**src/rtl/risc16_prog_loader_pkg.sv**
```systemverilog
// Shared definitions for the RiSC-16 program loader: default widths,
// loader FSM state encodings and the ISA opcode encodings.
package risc16_prog_loader_pkg;

    localparam int unsigned LDR_WORD_LENGTH = 16;
    localparam int unsigned LDR_ADDR_WIDTH  = 8;
    localparam int unsigned LDR_RST_CYCLES  = 4;

    typedef enum logic [2:0] {
        LDR_IDLE = 3'd0,
        LDR_LOAD = 3'd1,
        LDR_FULL = 3'd2,
        LDR_BOOT = 3'd3,
        LDR_RUN  = 3'd4
    } ldr_state_t;

    // RiSC-16 major opcodes (instr[15:13])
    typedef enum logic [2:0] {
        OP_ADD  = 3'b000,
        OP_ADDI = 3'b001,
        OP_NAND = 3'b010,
        OP_LUI  = 3'b011,
        OP_SW   = 3'b100,
        OP_LW   = 3'b101,
        OP_BEQ  = 3'b110,
        OP_JALR = 3'b111
    } risc16_opcode_t;

endpackage

```
**src/rtl/risc16_prog_loader_if.sv**
```systemverilog
// Programming port of the loader: program enable, word stream with
// valid/ready handshake and the load base address.
interface risc16_prog_loader_if
    import risc16_prog_loader_pkg::*;
#(
    parameter int unsigned WORD_LENGTH = LDR_WORD_LENGTH,
    parameter int unsigned ADDR_WIDTH  = LDR_ADDR_WIDTH
);
    logic                   pen;
    logic [WORD_LENGTH-1:0] instr;
    logic                   instr_valid;
    logic                   instr_ready;
    logic [ADDR_WIDTH-1:0]  base_addr;

    modport master (
        output pen,
        output instr,
        output instr_valid,
        output base_addr,
        input  instr_ready
    );

    modport slave (
        input  pen,
        input  instr,
        input  instr_valid,
        input  base_addr,
        output instr_ready
    );

endinterface

```
**src/rtl/risc16_rst_stretch.sv**
```systemverilog
// Down-counter timing the core reset stretch after programming ends.
// zero_c is high once RST_CYCLES-1 decrements have elapsed since start.
module risc16_rst_stretch
    import risc16_prog_loader_pkg::*;
#(
    parameter int unsigned RST_CYCLES = LDR_RST_CYCLES
) (
    input  logic clk,
    input  logic rst,
    input  logic start,
    output logic zero_c
);

    localparam int unsigned CW = $clog2(RST_CYCLES + 1);

    logic [CW-1:0] cnt;

    always_ff @(posedge clk or posedge rst) begin
        if (rst) begin
            cnt <= '0;
        end else if (start) begin
            cnt <= CW'(RST_CYCLES - 1);
        end else if (cnt != '0) begin
            cnt <= cnt - CW'(1);
        end
    end

    assign zero_c = (cnt == '0);

endmodule

```
**src/rtl/risc16_prog_loader.sv**
```systemverilog
// Program loader: streams words from the programming port into the
// instruction memory and sequences the RiSC-16 core reset around it.
module risc16_prog_loader
    import risc16_prog_loader_pkg::*;
#(
    parameter int unsigned WORD_LENGTH = LDR_WORD_LENGTH,
    parameter int unsigned ADDR_WIDTH  = LDR_ADDR_WIDTH,
    parameter int unsigned RST_CYCLES  = LDR_RST_CYCLES
) (
    input  logic                   clk,
    input  logic                   rst,
    risc16_prog_loader_if.slave    prog,
    output logic                   imem_we,
    output logic [ADDR_WIDTH-1:0]  imem_addr,
    output logic [WORD_LENGTH-1:0] imem_wdata,
    output logic [ADDR_WIDTH:0]    word_count,
    output logic [WORD_LENGTH-1:0] checksum,
    output logic                   full,
    output logic                   overflow,
    output logic                   core_rst,
    output logic                   loading
);

    localparam int unsigned CNT_W = ADDR_WIDTH + 1;
    localparam int unsigned DEPTH = 1 << ADDR_WIDTH;
    localparam logic [CNT_W-1:0] LAST_COUNT = CNT_W'(DEPTH - 1);

    ldr_state_t            state;
    logic [ADDR_WIDTH-1:0] ptr;

    logic ready_c;
    logic xfer_c;
    logic load_entry_c;
    logic boot_start_c;
    logic stretch_zero_c;

    // Ready is combinational so a word is never taken in a pen-low cycle
    assign ready_c          = prog.pen && (state == LDR_LOAD);
    assign prog.instr_ready = ready_c;
    assign xfer_c           = prog.instr_valid && ready_c;
    assign load_entry_c     = prog.pen && (state inside {LDR_IDLE, LDR_BOOT, LDR_RUN});
    assign boot_start_c     = !prog.pen && (state inside {LDR_IDLE, LDR_LOAD, LDR_FULL});

    risc16_rst_stretch #(
        .RST_CYCLES (RST_CYCLES)
    ) u_stretch (
        .clk    (clk),
        .rst    (rst),
        .start  (boot_start_c),
        .zero_c (stretch_zero_c)
    );

    always_ff @(posedge clk or posedge rst) begin
        if (rst) begin
            state      <= LDR_IDLE;
            ptr        <= '0;
            imem_we    <= 1'b0;
            imem_addr  <= '0;
            imem_wdata <= '0;
            word_count <= '0;
            checksum   <= '0;
            full       <= 1'b0;
            overflow   <= 1'b0;
            core_rst   <= 1'b1;
            loading    <= 1'b0;
        end else begin
            imem_we <= 1'b0;

            // Accepted word: one write pulse next cycle, pointer wraps mod DEPTH
            if (xfer_c) begin
                imem_we    <= 1'b1;
                imem_addr  <= ptr;
                imem_wdata <= prog.instr;
                ptr        <= ptr + ADDR_WIDTH'(1);
                word_count <= word_count + CNT_W'(1);
                checksum   <= checksum + prog.instr;
            end

            if (load_entry_c) begin
                state      <= LDR_LOAD;
                ptr        <= prog.base_addr;
                word_count <= '0;
                checksum   <= '0;
                full       <= 1'b0;
                overflow   <= 1'b0;
                core_rst   <= 1'b1;
                loading    <= 1'b1;
            end else if (boot_start_c) begin
                state    <= LDR_BOOT;
                core_rst <= 1'b1;
                loading  <= 1'b0;
            end else begin
                case (state)
                    LDR_LOAD: begin
                        if (xfer_c && (word_count == LAST_COUNT)) begin
                            state <= LDR_FULL;
                            full  <= 1'b1;
                        end
                    end
                    LDR_FULL: begin
                        if (prog.instr_valid) begin
                            overflow <= 1'b1;
                        end
                    end
                    LDR_BOOT: begin
                        if (stretch_zero_c) begin
                            state    <= LDR_RUN;
                            core_rst <= 1'b0;
                        end
                    end
                    default: ;
                endcase
            end
        end
    end

endmodule

```
**src/flat_wrapper.sv**
```systemverilog
// flat-port wrapper written by rule: the top's interface ports become plain ports
module risc16_prog_loader_flat import risc16_prog_loader_pkg::*;
#(
    parameter int unsigned WORD_LENGTH = LDR_WORD_LENGTH,
    parameter int unsigned ADDR_WIDTH  = LDR_ADDR_WIDTH,
    parameter int unsigned RST_CYCLES  = LDR_RST_CYCLES
)
  (clk, rst, imem_we, imem_addr, imem_wdata, word_count, checksum, full, overflow, core_rst, loading, prog_pen, prog_instr, prog_instr_valid, prog_base_addr, prog_instr_ready);
  risc16_prog_loader_if #(.WORD_LENGTH(WORD_LENGTH), .ADDR_WIDTH(ADDR_WIDTH)) prog_i ();
  input  logic clk;
  input  logic rst;
  output logic imem_we;
  output logic [ADDR_WIDTH-1:0] imem_addr;
  output logic [WORD_LENGTH-1:0] imem_wdata;
  output logic [ADDR_WIDTH:0] word_count;
  output logic [WORD_LENGTH-1:0] checksum;
  output logic full;
  output logic overflow;
  output logic core_rst;
  output logic loading;
  input wire logic [$bits(prog_i.pen)-1:0] prog_pen;
  input wire logic [$bits(prog_i.instr)-1:0] prog_instr;
  input wire logic [$bits(prog_i.instr_valid)-1:0] prog_instr_valid;
  input wire logic [$bits(prog_i.base_addr)-1:0] prog_base_addr;
  output wire logic [$bits(prog_i.instr_ready)-1:0] prog_instr_ready;
  assign prog_i.pen = prog_pen;
  assign prog_i.instr = prog_instr;
  assign prog_i.instr_valid = prog_instr_valid;
  assign prog_i.base_addr = prog_base_addr;
  assign prog_instr_ready = prog_i.instr_ready;
  risc16_prog_loader #(.WORD_LENGTH(WORD_LENGTH), .ADDR_WIDTH(ADDR_WIDTH), .RST_CYCLES(RST_CYCLES)) u_core (.clk(clk), .rst(rst), .prog(prog_i), .imem_we(imem_we), .imem_addr(imem_addr), .imem_wdata(imem_wdata), .word_count(word_count), .checksum(checksum), .full(full), .overflow(overflow), .core_rst(core_rst), .loading(loading));
endmodule
```
**config.mk**
```make
export PLATFORM = asap7
export DESIGN_NAME = risc16_prog_loader_flat
export DESIGN_NICKNAME = d
export VERILOG_FILES = /design/src/rtl/risc16_prog_loader_pkg.sv /design/src/rtl/risc16_prog_loader_if.sv /design/src/rtl/risc16_rst_stretch.sv /design/src/rtl/risc16_prog_loader.sv /design/src/flat_wrapper.sv
export SDC_FILE = /design/constraint.sdc
export NUM_CORES = 1
export LEC_CHECK = 0
export BUFFER_PORTS_ARGS = -buffer_cell BUFx4_ASAP7_75t_R
export CORE_MARGIN = 1
export CORE_UTILIZATION = 35
export CORNER = BC
export CTS_BUF_LIST = BUFx2_ASAP7_75t_R
export DETAILED_ROUTE_END_ITERATION = 10
export GPL_TIMING_DRIVEN = 0
export REMOVE_ABC_BUFFERS = 1
export SLEW_MARGIN = 20
export SYNTH_ARGS = -nofsm -noshare
export SYNTH_HDL_FRONTEND = slang
export SYNTH_SLANG_ARGS = --single-unit
```
**constraint.sdc**
```tcl
# times in ps, capacitances in fF
create_clock -name clk -period 250 [get_ports clk]
set_input_delay 37.5 -clock clk [delete_from_list [all_inputs] [get_ports clk]]
set_output_delay 37.5 -clock clk [all_outputs]
set_load 2 [all_outputs]
```
; ---- After elaboration in Yosys (flattened, before gate mapping)
; Index checks and enable logic that the tools add are counted.
[classes]
addsub = 4
n_eq_ne = 8
mux = 28
n_reduce_logical = 25
[ops]
columns = cell, count
row1 = $mux W16, 2
row2 = $mux W3, 6
row3 = $mux W9, 2
row4 = $add A16 B16 Y16, 1
row5 = $mux W8, 2
row6 = $mux W1, 15
row7 = $reduce_bool A3 Y1, 5
row8 = $reduce_bool A2 Y1, 7
row9 = $add A9 B1 Y9 const B, 1
row10 = $eq A9 B8 Y1 const B, 1
row11 = $reduce_and A3 Y1, 3
row12 = $add A8 B1 Y8 const B, 1
row13 = $eq A3 B2 Y1 const B, 2
row14 = $logic_not A3 Y1, 2
row15 = $pmux W3 S2, 1
row16 = $logic_and A1 B1 Y1, 5
row17 = $ne A4 B1 Y1 const B, 1
row18 = $ne A4 B2 Y1 const B, 1
row19 = $reduce_bool A4 Y1, 1
row20 = $eq A3 B1 Y1 const B, 1
row21 = $eq A3 B3 Y1 const B, 1
row22 = $sub A3 B1 Y3 const B, 1
row23 = $ne A2 B1 Y1 const B, 1
row24 = $reduce_and A2 Y1, 1
row25 = $logic_not A1 Y1, 1
[word_totals]
ff_bits = 68
inputBits = 28
out_inout_bits = 55
elab_cells = 77

; ---- Depth between registers and ports, before layout
; Gate-level depths: netlist of the first run.
[logic_depth]
depth_word = 8
depth_mapped = 11
mapped_depth_nobuf = 11

; ---- Cells and area by module
; Synthesis of the first run repeated with hierarchy kept, for this count alone.
[unflattened]
cells_unflattened = 473
area_unflattened_um2 = 63.773
[by_module_without_submodules]
columns = module, n_inst, cells_each, area_each_um2
row1 = risc16_prog_loader, 1, 460, 61.615
row2 = risc16_rst_stretch, 1, 13, 2.158

; ---- Worst setup path before layout of the first run
; OpenSTA, ideal clock, no wires.
[synth_timing]
kind = reg-to-reg
startpoint = register u_core.state[0]
endpoint = register u_core.state[1]
setup_time_ps = 15.2
arrival_ps = 242.1
required_ps = 234.8
slack_ps = -7.3
path_stages_with_launch = 9
n_path_buf = 0
cell_sequence = DFFASRHQNx1 -> INVx2 -> AND4x2 -> NAND2x1 -> OR5x1 -> OR5x1 -> OR2x2 -> AO21x1 -> AOI21x1
[synth_between]
elab_chain_cells = 6
[synth_rtl]
columns = item, line_no
row1 = "start, declared", risc16_prog_loader.sv:28  ; ldr_state_t state;
row2 = "start signal, assigned", risc16_prog_loader.sv:55  ; state <= LDR_IDLE;
row3 = "start signal, assigned", risc16_prog_loader.sv:80  ; state <= LDR_LOAD;
row4 = "start signal, assigned", risc16_prog_loader.sv:89  ; state <= LDR_BOOT;
row5 = $eq A3 B1 Y1, "risc16_prog_loader.sv:38, risc16_prog_loader.sv:42, risc16_prog_loader.sv:93"
row6 = $logic_and A1 B1 Y1, risc16_prog_loader.sv:38  ; assign ready_c = prog.pen && (state == LDR_LOAD);
row7 = $logic_and A1 B1 Y1, risc16_prog_loader.sv:40  ; assign xfer_c = prog.instr_valid && ready_c;
row8 = $logic_and A1 B1 Y1, risc16_prog_loader.sv:95  ; if (xfer_c && (word_count == LAST_COUNT)) begin
row9 = $ne A4 B2 Y1 (no line), --
row10 = $reduce_and A3 Y1 (no line), --
; Several ways; a longest one is shown, not always the timed one.
; A chain may end at the register's enable or synchronous reset.

; ---- Worst setup path after layout of the first run
[layout_timing]
startpoint = register u_core.checksum[0]
endpoint = register u_core.checksum[10]
[layout_between]
elab_chain_cells = 3
[layout_rtl]
columns = item, line_no
row1 = "start, declared", risc16_prog_loader.sv:17  ; output logic [WORD_LENGTH-1:0] checksum,
row2 = "start signal, assigned", risc16_prog_loader.sv:76  ; checksum <= checksum + prog.instr;
row3 = $add A16 B16 Y16, risc16_prog_loader.sv:76
row4 = $mux W16, risc16_prog_loader.sv:70  ; if (xfer_c) begin
row5 = $mux W16, risc16_prog_loader.sv:79  ; if (load_entry_c) begin
; No other way between the ends. The select of a mux whose other input is x is not followed.

==> results of run 1 <==
-- through the flow --
stage          util, %  worst slack, ps  cells  instance area [um2]  total power [mW]
6_report          45.7            -2.23    719                 77.6              2.56
5_1_grt           45.7            -8.20    719                 77.6              2.66
4_1_cts           45.2            -3.77    712                 76.9              2.55
3_5_place_dp      43.7             -181    681                 74.3              2.27
3_3_place_gp      43.3             -274    679                 73.6              2.25
2_1_floorplan        -             -183    501                 62.4              1.88
-- cell usage after synthesis --
master / n / share of area (%)
AND2x2: 12 / 1.7
AND3x1: 26 / 3.8
AND4x1: 2 / 0.34
AND4x2: 1 / 0.19
AO21x1: 49 / 7.1
AO221x1: 2 / 0.48
AO22x1: 2 / 0.43
AO32x1: 6 / 1.2
AOI211x1: 4 / 1.2
AOI21x1: 6 / 1.2
BUFx2: 16 / 1.9
DFFASRHQNx1: 68 / 43
FAx1: 1 / 0.34
INVx1: 84 / 6.1
INVx2: 1 / 0.096
MAJx2: 11 / 2.4
NAND2x1: 29 / 4.2
NAND3x1: 1 / 0.26
NOR2x1: 5 / 0.72
OA211x2: 12 / 2.3
OA21x2: 41 / 6.9
OA31x2: 3 / 1.1
OAI21x1: 14 / 2.7
OR2x2: 9 / 1.3
OR3x1: 11 / 1.6
OR4x1: 3 / 0.50
OR5x1: 4 / 0.77
TIEHIx1: 1 / 0.072
XNOR2x2: 19 / 5.0
XOR2x2: 7 / 1.9
-- worst max-delay path by stage --
stage | endpoint | start | slack, ps
after CTS | u_core.checksum[10] | u_core.checksum[0] | -4
after global routing | u_core.checksum[10] | u_core.checksum[0] | -8
final | u_core.checksum[10] | u_core.checksum[0] | -2
after floorplan | u_core.checksum[15] | u_core.state[0] | -183
after detailed placement | u_core.checksum[15] | u_core.state[0] | -181
after global placement | u_core.checksum[15] | u_core.state[0] | -274
-- critical path, stage by stage (launching register included) --
cell and delay [ps]:
DFFASRHQNx1 49, INVx2 10, AND2x4 15, FAx1 16, INVx1 10, MAJx2 20
AOI211x1 19, OA31x2 24, OAI21x1 19, XNOR2x2 30, OAI21x1 9, OA21x2 18
-- cell families after synthesis --
logic type | count (synthesis)
XOR/XNOR | 26
AND/OR/NAND/NOR | 103
other | 1
adder cells (fa/ha/maj) | 12
AO/OA/AOI/OAI | 139
buffers and inverters | 101
flip-flops | 68
-- metal layers --
metal,up-vias,wire length [um]
M1,1771,-
M2,2675,546
M3,257,725
M4,51,129
M5,0,46
M6,0,0
M7,-,0
-- cell type report --
cell class	instances	area share (%)
multi-input combinational	283	39.2
sequential	68	33.2
timing repair buffer	103	13.7
inverter	85	4.92
tie	68	3.83
tap	96	3.61
clock buffer	11	1.03
clock inverter	5	0.451
-- flip-flops by register name, indices dropped and copies added, names as in the netlist, 3 cells and up --
signal	cells
u_core.checksum	16
u_core.imem_wdata	16
u_core.word_count	9
u_core.ptr	8
u_core.u_stretch.cnt	3
u_core.state	3
u_core.imem_addr	8
-- power by group --
part / total, mW / internal (mW) / switching [mW]
combinational: 1.57 / 0.866 / 0.702
clock: 0.224 / 0.0676 / 0.157
sequential: 0.770 / 0.636 / 0.134
total: 2.56 / 1.57 / 0.993
-- timing repair --
item | CTS | global route
hold endpoints to repair | 0 | 0
setup endpoints to repair | 59 | 22
setup buffers | 12 | 7
resized for setup | 5 | 3
cloned | 3 | 0
pin swaps | 11 | 9
==> results by group, run 1 <==
Status
  – Violations in the final reports: negative setup slack
  – Run status: complete, but fails checks

Cells and area
  – Layout Area Growth over Synthesis: 28.0%
  – Sequential standard cell area: 25.8 um2
  – Most frequent cells in the layout: BUFx4, INVx1, DFFASRHQNx1, TIEHIx1, AO21x1
  – Fill cell total of the finished layout: 911
  – Number of inserted diodes: 0
  – Commonest non-fill, non-tap cell in the layout: BUFx4
  – Total area of multi-input combinational cells: 30.4 um2
  – Fraction of final layout cells with drive strength greater than 1: 39.0%
  – Number of nets in the finished design: 647

Logic synthesis
  – Post-synthesis instance area: 60.7 um2
  – Post-synthesis instance total: 450
  – Total number of yosys warnings: 1
  – Average footprint of a synthesized cell: 0.135 um2
  – Synthesized-area fraction occupied by ao, oa, aoi and oai cells: 24.4%
  – Sequential element share of the synthesized area: 42.5%
  – Dominant combinational cell family by area after synthesis: compound AO/OA/AOI/OAI gates
  – Flops & latches, synth: 68
  – Fraction of the mapped netlist area in simple logic gates: 15.3%
  – Synthesized-area fraction occupied by adder cells: 2.72%
  – Unique masters post-synth: 30
  – Post-synthesis xor/xnor area fraction: 6.87%

Worst setup path
  – Arrival time worst endpoint: 288 ps
  – Worst R2R Path Depth: 11
  – Kind of end point of the critical path: register
  – Startpoint Class: register
  – Path type of the worst setup path: register to register
  – Critical R2R Launch: u_core.checksum[0]
  – FF-to-FF End: u_core.checksum[10]
  – Worst-case register-to-register setup slack: -2 ps
  – Required time at the endpoint of the critical path: 285 ps
  – Critical-path maximum fanout: 4

Global route
  – M2 track utilization from global routing: 17.1%
  – Via count of the first global-routing pass: 4446
  – M3 usage in global routing: 15.9%
  – M4 track demand over resource: 2.50%
  – Wire length of the first global-routing pass: 2.23 mm
  – Overall fraction of global-route tracks in use: 7.80%
  – Aggregate global routing overflow: 0
  – Largest net degree at the start of global routing: 36
  – Most Crowded Layer GR: M2

Place
  – Count of port buffers added during placement: 82
  – RePlAce Congestion: 0.534
  – HPWL reported at the end of detailed placement: 938 um

Floorplanning
  – Total core area: 170 um2
  – Floorplan die area: 230 um2
  – Effective utilization at floorplan: 35.7%
  – Die boundary height: 15.2 um
  – X dimension of the die: 15.2 um
  – IO Count: 83
  – Floorplan row count: 48

Power
  – Leakage Power: 41.7 nW
  – Max rail drop VDD: 0.00562 V
  – Power density of the placed cells: 33000 nW/um2

Clock network
  – Clock root cell: BUFx2
  – Number of buffers added to fix hold violations after cts: 0
  – Sink Count: 68
  – Inserted Clock Buffers: 9
  – Worst skew pair latency: 48 ps
  – Clock-pin slew on the worst setup and hold paths: 28 ps
  – Number of levels the H-tree was split into: 3
  – Max clock buf depth: 2
  – Clock tree from TritonCTS: done

Detailed routing
  – Via count normalized by instance count: 6.61
  – Final routed wirelength across all metal layers: 1.45 mm
  – Per-cell routed wire length: 2.01 um
  – Number of detailed-route iterations in the first pass: 2
  – Total via count in the routed design: 4754
  – Number of design-rule violations left by the first detailed-router iteration: 153
  – Number of routed nets with antenna violations: 0
  – Drt drc: 0

STA
  – Transition at the pin with the smallest max-transition slack: 92.4 ps
  – Achievable clock frequency: 3960 MHz
  – Period utilisation layout: 101%
  – Relative max-transition margin: 71.1%
  – Worst Skew: 4.22 ps
  – Sum Neg Setup Slack: -3.13 ps
  – Setup-failing EPs final: 2
  – Post-route worst setup slack: -2.23 ps
  – Count of pins over their slew limit: 0
  – Tmin final: 252 ps
  – Setup repair after global routing missed its margin: true
  – Count of endpoints failing hold in the final timing report: 0
  – Tightest hold margin: 3.60 ps

Flow run
  – Max Cap Violations: 0

Hold path
  – Worst hold-check path type: primary input to async pin
Note: power is estimated with default switching activity, not from simulation.
==> run 2: changes to the inputs <==
- ABC_AREA: not set -> 0
- CORE_UTILIZATION: 35 -> 49
- PLACE_DENSITY: not set -> 0.75
- clock period: 250 -> 230 ps (I/O delays scaled with it)
==> results by group, run 2 (synthesis gave the netlist of run 1 again) <==
Detailed routing
  – Total via count in the routed design: 4792 (+0.80%)
  – Number of routed nets with antenna violations: 0 (unchanged)
  – Number of design-rule violations left by the first detailed-router iteration: 118 (-23%)
  – Per-cell routed wire length: 1.80 um (-10%)
  – Via count normalized by instance count: 6.69 (+1.2%)
  – Number of detailed-route iterations in the first pass: 4 (+2)
  – Drt drc: 0 (unchanged)
  – Final routed wirelength across all metal layers: 1.29 mm (-11%)

Cells and area
  – Fraction of final layout cells with drive strength greater than 1: 40.1% (+1.1 points)
  – Total area of multi-input combinational cells: 30.4 um2 (-0.14%)
  – Sequential standard cell area: 25.8 um2 (unchanged)
  – Fill cell total of the finished layout: 646 (-29%)
  – Number of nets in the finished design: 660 (+2.0%)
  – Non-filler instance count after layout: 716 (-0.42%)
  – Layout Area Growth over Synthesis: 29.0%
  – Most frequent cells in the layout: BUFx4, INVx1, DFFASRHQNx1, TIEHIx1, AO21x1
  – Number of inserted diodes: 0 (unchanged)
  – Final std cell area, no fill: 78.2 um2 (+0.77%)
  – Commonest non-fill, non-tap cell in the layout: BUFx4
  – Largest registers: u_core.checksum x16, u_core.imem_wdata x16, u_core.word_count x9

Worst setup path
  – Kind of end point of the critical path: register
  – Critical R2R Launch: u_core.checksum[0]
  – Critical-path maximum fanout: 4 (unchanged)
  – FF-to-FF End: u_core.checksum[10]
  – Worst-case register-to-register setup slack: -23 ps (-21 ps)
  – Worst R2R Path Depth: 11 (unchanged)
  – Arrival time worst endpoint: 288 ps (about the same)
  – Startpoint Class: register
  – Required time at the endpoint of the critical path: 266 ps (-20 ps)
  – Path type of the worst setup path: register to register

Clock network
  – Inserted Clock Buffers: 9 (unchanged)
  – Clock root cell: BUFx2
  – Clock-pin slew on the worst setup and hold paths: 29 ps (about the same)
  – Clock tree from TritonCTS: done
  – Max clock buf depth: 2 (unchanged)
  – Worst skew pair latency: 49 ps (about the same)
  – Number of levels the H-tree was split into: 3 (unchanged)
  – Sink Count: 68 (unchanged)

STA
  – Transition at the pin with the smallest max-transition slack: 140 ps (+48.0 ps)
  – Relative max-transition margin: 56.1% (-15 points)
  – Achievable clock frequency: 3950 MHz (-0.25%)
  – Tmin final: 253 ps (+0.631 ps)
  – Sum Neg Setup Slack: -82.9 ps (-79.8 ps)
  – Worst Skew: 4.32 ps (+0.0977 ps)
  – Tightest hold margin: 4.45 ps (+0.856 ps)
  – Period utilisation layout: 110% (+9.0 points)
  – Count of pins over their slew limit: 0 (unchanged)
  – Post-route worst setup slack: -22.9 ps (-20.6 ps)
  – Count of endpoints failing hold in the final timing report: 0 (unchanged)
  – Setup repair after global routing missed its margin: true
  – Setup-failing EPs final: 7 (+5)

Floorplanning
  – Floorplan row count: 40 (-17%)
  – Total core area: 120 um2 (-30%)
  – Die boundary height: 13.1 um (-13%)
  – X dimension of the die: 13.1 um (-13%)
  – Floorplan die area: 172 um2 (-25%)
  – IO Count: 83 (unchanged)
  – Effective utilization at floorplan: 50.7% (+15 points)

Place
  – Post-place instance area: 73.8 um2 (-0.63%)
  – RePlAce Congestion: 0.537 (+0.56%)
  – Count of port buffers added during placement: 82 (unchanged)
  – Placed instance count: 665 (-2.3%)
  – HPWL reported at the end of detailed placement: 870 um (-7.3%)

Power
  – Internal cell power: 1.73 mW (+10%)
  – Leakage Power: 42.7 nW (+2.5%)
  – Part of the total power dissipated in sequential elements: 29.6% (-0.4 points)
  – Logic pwr share: 61.5% (+0.3 points)
  – Power density of the placed cells: 35900 nW/um2 (+8.8%)
  – Clock share of power: 8.8% (about the same)
  – Max rail drop VDD: 0.0171 V (+200%)
  – Net switching fraction of the power: 38.6% (-0.17 points)
  – Power consumption: 2.81 mW (+9.7%)
  – Switching pwr: 1.08 mW (+9.2%)

Global route
  – M2 track utilization from global routing: 20.3% (+3.2 points)
  – Overall fraction of global-route tracks in use: 9.19% (+1.4 points)
  – M4 track demand over resource: 3.01% (+0.50 points)
  – Wire length of the first global-routing pass: 2.11 mm (-5.5%)
  – Largest net degree at the start of global routing: 36 (unchanged)
  – M3 usage in global routing: 18.5% (+2.6 points)
  – Most Crowded Layer GR: M2
  – Via count of the first global-routing pass: 4484 (+0.85%)
  – Aggregate global routing overflow: 0 (unchanged)

Status
  – Violations in the final reports: negative setup slack
  – Run status: complete, but fails checks

Flow run
  – Max Cap Violations: 0 (unchanged)

Hold path
  – End point of the most critical hold path: u_core.imem_wdata[0]
  – Number of instances on the worst hold path: 2
  – Hold path startpoint: prog_instr[0]
  – Worst hold-check path type: primary input to register
==> run 2: cell count changes in the layout (fill, tap and decap cells not counted) <==
cell,previous run,this run
NAND2x1,28,29
INVx5,0,2
AO21x2,0,1
AO21x1,49,48
NAND2x2,3,2
INVx3,3,2
INVx1,79,80
BUFx2,11,13
BUFx3,19,28
==> run 2: cell type report <==
type                    instances  area share, %
multi-input cells             283           38.9
flip-flops and latches         68           32.9
repair buffers                116           15.0
inverters                      85           4.86
tie cells                      68           3.80
well taps                      80           2.98
clock buffers                   9          0.839
clock inverters                 7          0.690
==> run 2: per-stage QoR <==
stage	utilization [%]	setup slack, ps
floorplan	-	-203
global route	65.4	-29.5
finish	65.4	-22.9
detailed placement	61.8	-190
global placement	61.2	-281
CTS	64.8	-23.7
==> run 2: metal layers <==
| layer | wire length [um] | share of wire, % |
|---|---|---|
| M2 | 489 | 38 |
| M3 | 644 | 50 |
| M4 | 115 | 8.9 |
| M5 | 43 | 3.3 |
| M6 | 0 | 0 |
| M7 | 0 | 0 |
==> run 2: critical path, stage by stage, from the launching register on <==
cell and delay (ps):
DFFASRHQNx1 50, INVx2 10, AND2x4 14, FAx1 15, INVx1 10, MAJx2 19
AOI211x1 19, OA31x2 24, OAI21x1 19, XNOR2x2 30, OAI21x1 9, OA21x2 19
==> run 2: power by group through the flow <==
stage          registers [mW]  clock network, mW  logic, mW
2_1_floorplan           0.846                  0       1.19
6_report                0.833              0.248       1.73
3_3_place_gp            0.862                  0       1.57
4_1_cts                 0.834              0.250       1.70
3_5_place_dp            0.864                  0       1.59
5_1_grt                 0.846              0.262       1.80
==> run 2: worst max-delay path by stage <==
stage                     slack [ps]  cells past startpoint                from             endpoint
final                            -23                     11  u_core.checksum[0]  u_core.checksum[10]
after detailed placement        -190                      8     u_core.state[0]  u_core.checksum[15]
after floorplan                 -203                      8     u_core.state[0]  u_core.checksum[15]
after global routing             -30                     11  u_core.checksum[0]  u_core.checksum[10]
after CTS                        -24                     11  u_core.checksum[0]  u_core.checksum[10]
after global placement          -281                      8     u_core.state[0]  u_core.checksum[15]
==> run 2: timing repair <==
item,CTS,global route
cloned,3,0
setup endpoints to repair,63,13
hold buffers,3,1
resized for setup,5,2
setup buffers,20,9
pin swaps,18,16
endpoints found under the hold margin,7,1
==> run 3: changes to the inputs <==
- CELL_PAD_IN_SITES_DETAIL_PLACEMENT: not set -> 0
- CELL_PAD_IN_SITES_GLOBAL_PLACEMENT: not set -> 1
- CORE_UTILIZATION: 49 -> 42
- PLACE_DENSITY: 0.75 -> not set
- PLACE_DENSITY_LB_ADDON: not set -> 0.1
- SLEW_MARGIN: 20 -> 0
- TNS_END_PERCENT: not set -> 10
==> results by group, run 3 (synthesis gave the netlist of run 1 again) <==
Cells and area
  – Layout Area Growth over Synthesis: 27.3%
  – Most frequent cells in the layout: BUFx4, INVx1, DFFASRHQNx1, TIEHIx1, AO21x1
  – Fraction of final layout cells with drive strength greater than 1: 38.9% (-1.2 points)
  – Layout Utilization: 54.2% (-11 points)
  – Number of nets in the finished design: 644 (-2.4%)
  – Commonest non-fill, non-tap cell in the layout: BUFx4
  – Fill cell total of the finished layout: 832 (+29%)
  – Largest registers: u_core.checksum x16, u_core.imem_wdata x16, u_core.word_count x9
  – Number of inserted diodes: 0 (unchanged)

STA
  – Worst Skew: 3.94 ps (-0.377 ps)
  – Relative max-transition margin: 62.7% (+6.6 points)
  – Count of pins over their slew limit: 0 (unchanged)
  – Tightest hold margin: 5.49 ps (+1.04 ps)
  – Period utilisation layout: 110% (-0.22 points)
  – Setup-failing EPs final: 17 (+10)
  – Count of endpoints failing hold in the final timing report: 0 (unchanged)
  – Transition at the pin with the smallest max-transition slack: 119 ps (-21.1 ps)
  – Setup repair after global routing missed its margin: true
  – Post-route worst setup slack: -22.4 ps (+0.505 ps)
  – Sum Neg Setup Slack: -196 ps (-113 ps)
  – Achievable clock frequency: 3960 MHz (+0.20%)
  – Tmin final: 252 ps (-0.505 ps)

Flow run
  – Max Cap Violations: 0 (unchanged)

Place
  – HPWL reported at the end of detailed placement: 873 um (+0.25%)
  – RePlAce Congestion: 0.523 (-2.5%)
  – Count of port buffers added during placement: 82 (unchanged)

Worst setup path
  – Startpoint Class: register
  – Worst R2R Path Depth: 11 (unchanged)
  – Arrival time worst endpoint: 286 ps (-2 ps)
  – FF-to-FF End: u_core.checksum[14]
  – Required time at the endpoint of the critical path: 264 ps (-2 ps)
  – Critical R2R Launch: u_core.checksum[0]
  – Kind of end point of the critical path: register
  – Critical-path maximum fanout: 4 (unchanged)
  – Path type of the worst setup path: register to register
  – Worst-case register-to-register setup slack: -22 ps (about the same)

Detailed routing
  – Total via count in the routed design: 4627 (-3.4%)
  – Drt drc: 0 (unchanged)
  – Via count normalized by instance count: 6.54 (-2.4%)
  – Per-cell routed wire length: 1.80 um (about the same)
  – Total M3 wirelength after detailed routing: 605 um (-6.1%)
  – Length of routed M4 wiring: 102 um (-11%)
  – Number of detailed-route iterations in the first pass: 4 (unchanged)
  – Number of design-rule violations left by the first detailed-router iteration: 77 (-35%)
  – M2 wire length: 520 um (+6.3%)
  – Final routed wirelength across all metal layers: 1.28 mm (-1.2%)
  – Number of routed nets with antenna violations: 0 (unchanged)

Status
  – Violations in the final reports: negative setup slack
  – Run status: complete, but fails checks

Floorplanning
  – Die boundary height: 14.0 um (+6.8%)
  – Floorplan row count: 44 (+10%)
  – X dimension of the die: 14.0 um (+6.8%)
  – Floorplan die area: 196 um2 (+14%)
  – IO Count: 83 (unchanged)
  – Effective utilization at floorplan: 42.6% (-8.1 points)
  – Total core area: 142 um2 (+19%)

Clock network
  – Clock-pin slew on the worst setup and hold paths: 26 ps (-3 ps)
  – Inserted Clock Buffers: 9 (unchanged)
  – Worst skew pair latency: 47 ps (-2 ps)
  – Clock root cell: BUFx2
  – Clock tree from TritonCTS: done
  – Number of levels the H-tree was split into: 3 (unchanged)
  – Sink Count: 68 (unchanged)
  – Max clock buf depth: 2 (unchanged)

Global route
  – Overall fraction of global-route tracks in use: 8.32% (-0.87 points)
  – Wire length of the first global-routing pass: 2.08 mm (-1.5%)
  – Via count of the first global-routing pass: 4421 (-1.4%)
  – Largest net degree at the start of global routing: 40 (+11%)
  – Aggregate global routing overflow: 0 (unchanged)

Power
  – Leakage Power: 41.9 nW (-1.8%)
  – Power density of the placed cells: 35700 nW/um2 (-0.74%)
  – Power consumption: 2.75 mW (-2.0%)
  – Max rail drop VDD: 0.00636 V (-63%)

Hold path
  – Worst hold-check path type: primary input to async pin
-- run 3: changes by cell type in the layout (fill, tap and decap cells not counted) --
cell,previous run,this run
BUFx3,28,14
BUFx12f,0,2
INVx5,2,0
NAND2x1,29,27
AND2x2,11,10
AND2x4,1,2
AO21x1,48,49
AO21x2,1,0
BUFx16f,2,1
BUFx2,13,14
INVx1,80,79
INVx3,2,3
-- run 3: metrics by stage --
step                setup WS (ps)  cell area, um2  cells
floorplan                    -203            62.4    501
global placement             -290            73.4    671
detailed placement           -145            74.2    674
CTS                         -28.1            76.9    705
global route                -29.8            77.2    708
finish                      -22.4            77.2    708
-- run 3: area by class of cell --
class                      instances  area, um2  share of cell area [%]
timing repair buffer             102       10.7                    13.8
clock inverter                     5      0.350                   0.453
sequential                        68       25.8                    33.4
tie                               68       2.97                    3.85
clock buffer                      11      0.802                    1.04
inverter                          85       3.82                    4.95
multi-input combinational        281       30.3                    39.2
tap                               88       2.57                    3.32
-- run 3: timing repair --
action,in CTS,in global routing
hold endpoints to repair,2,1
setup buffers,12,2
resized for setup,7,2
endpoints found under the setup margin,60,26
hold buffers,2,1
pin swaps,26,5
cloned,1,0
-- run 3: report_power, final --
| part | internal [mW] | total, mW | switching, mW |
|---|---|---|---|
| Sequential | 0.691 | 0.833 | 0.142 |
| Combinational | 0.933 | 1.68 | 0.748 |
| Clock | 0.0733 | 0.239 | 0.166 |
-- run 3: worst max path at each step --
stage	from	end	slack, ps
4_1_cts	u_core.checksum[0]	u_core.checksum[14]	-28
3_5_place_dp	u_core.state[0]	u_core.checksum[14]	-145
3_3_place_gp	u_core.state[0]	u_core.checksum[15]	-290
6_report	u_core.checksum[0]	u_core.checksum[14]	-22
5_1_grt	u_core.checksum[0]	u_core.checksum[14]	-30
2_1_floorplan	u_core.state[0]	u_core.checksum[15]	-203
-- run 3: routing by layer --
metal  track usage (%)  vias up  part of all wire, %
M1                   -     1763                    -
M6                   0        0                    0
M4                2.66       51                  8.0
M5                3.23        0                  3.8
M2                18.8     2607                   41
M7                   0        -                    0
M3                16.2      206                   47
-- run 3: worst max-delay path, cell delays in order, from the launching register on --
cell and delay (ps):
DFFASRHQNx1 50, INVx2 8, AND2x4 15, FAx1 19
INVx1 9, MAJx2 22, AOI211x1 16, OA31x2 28
OAI21x1 14, AO21x1 21, XNOR2x2 21, AO21x1 12
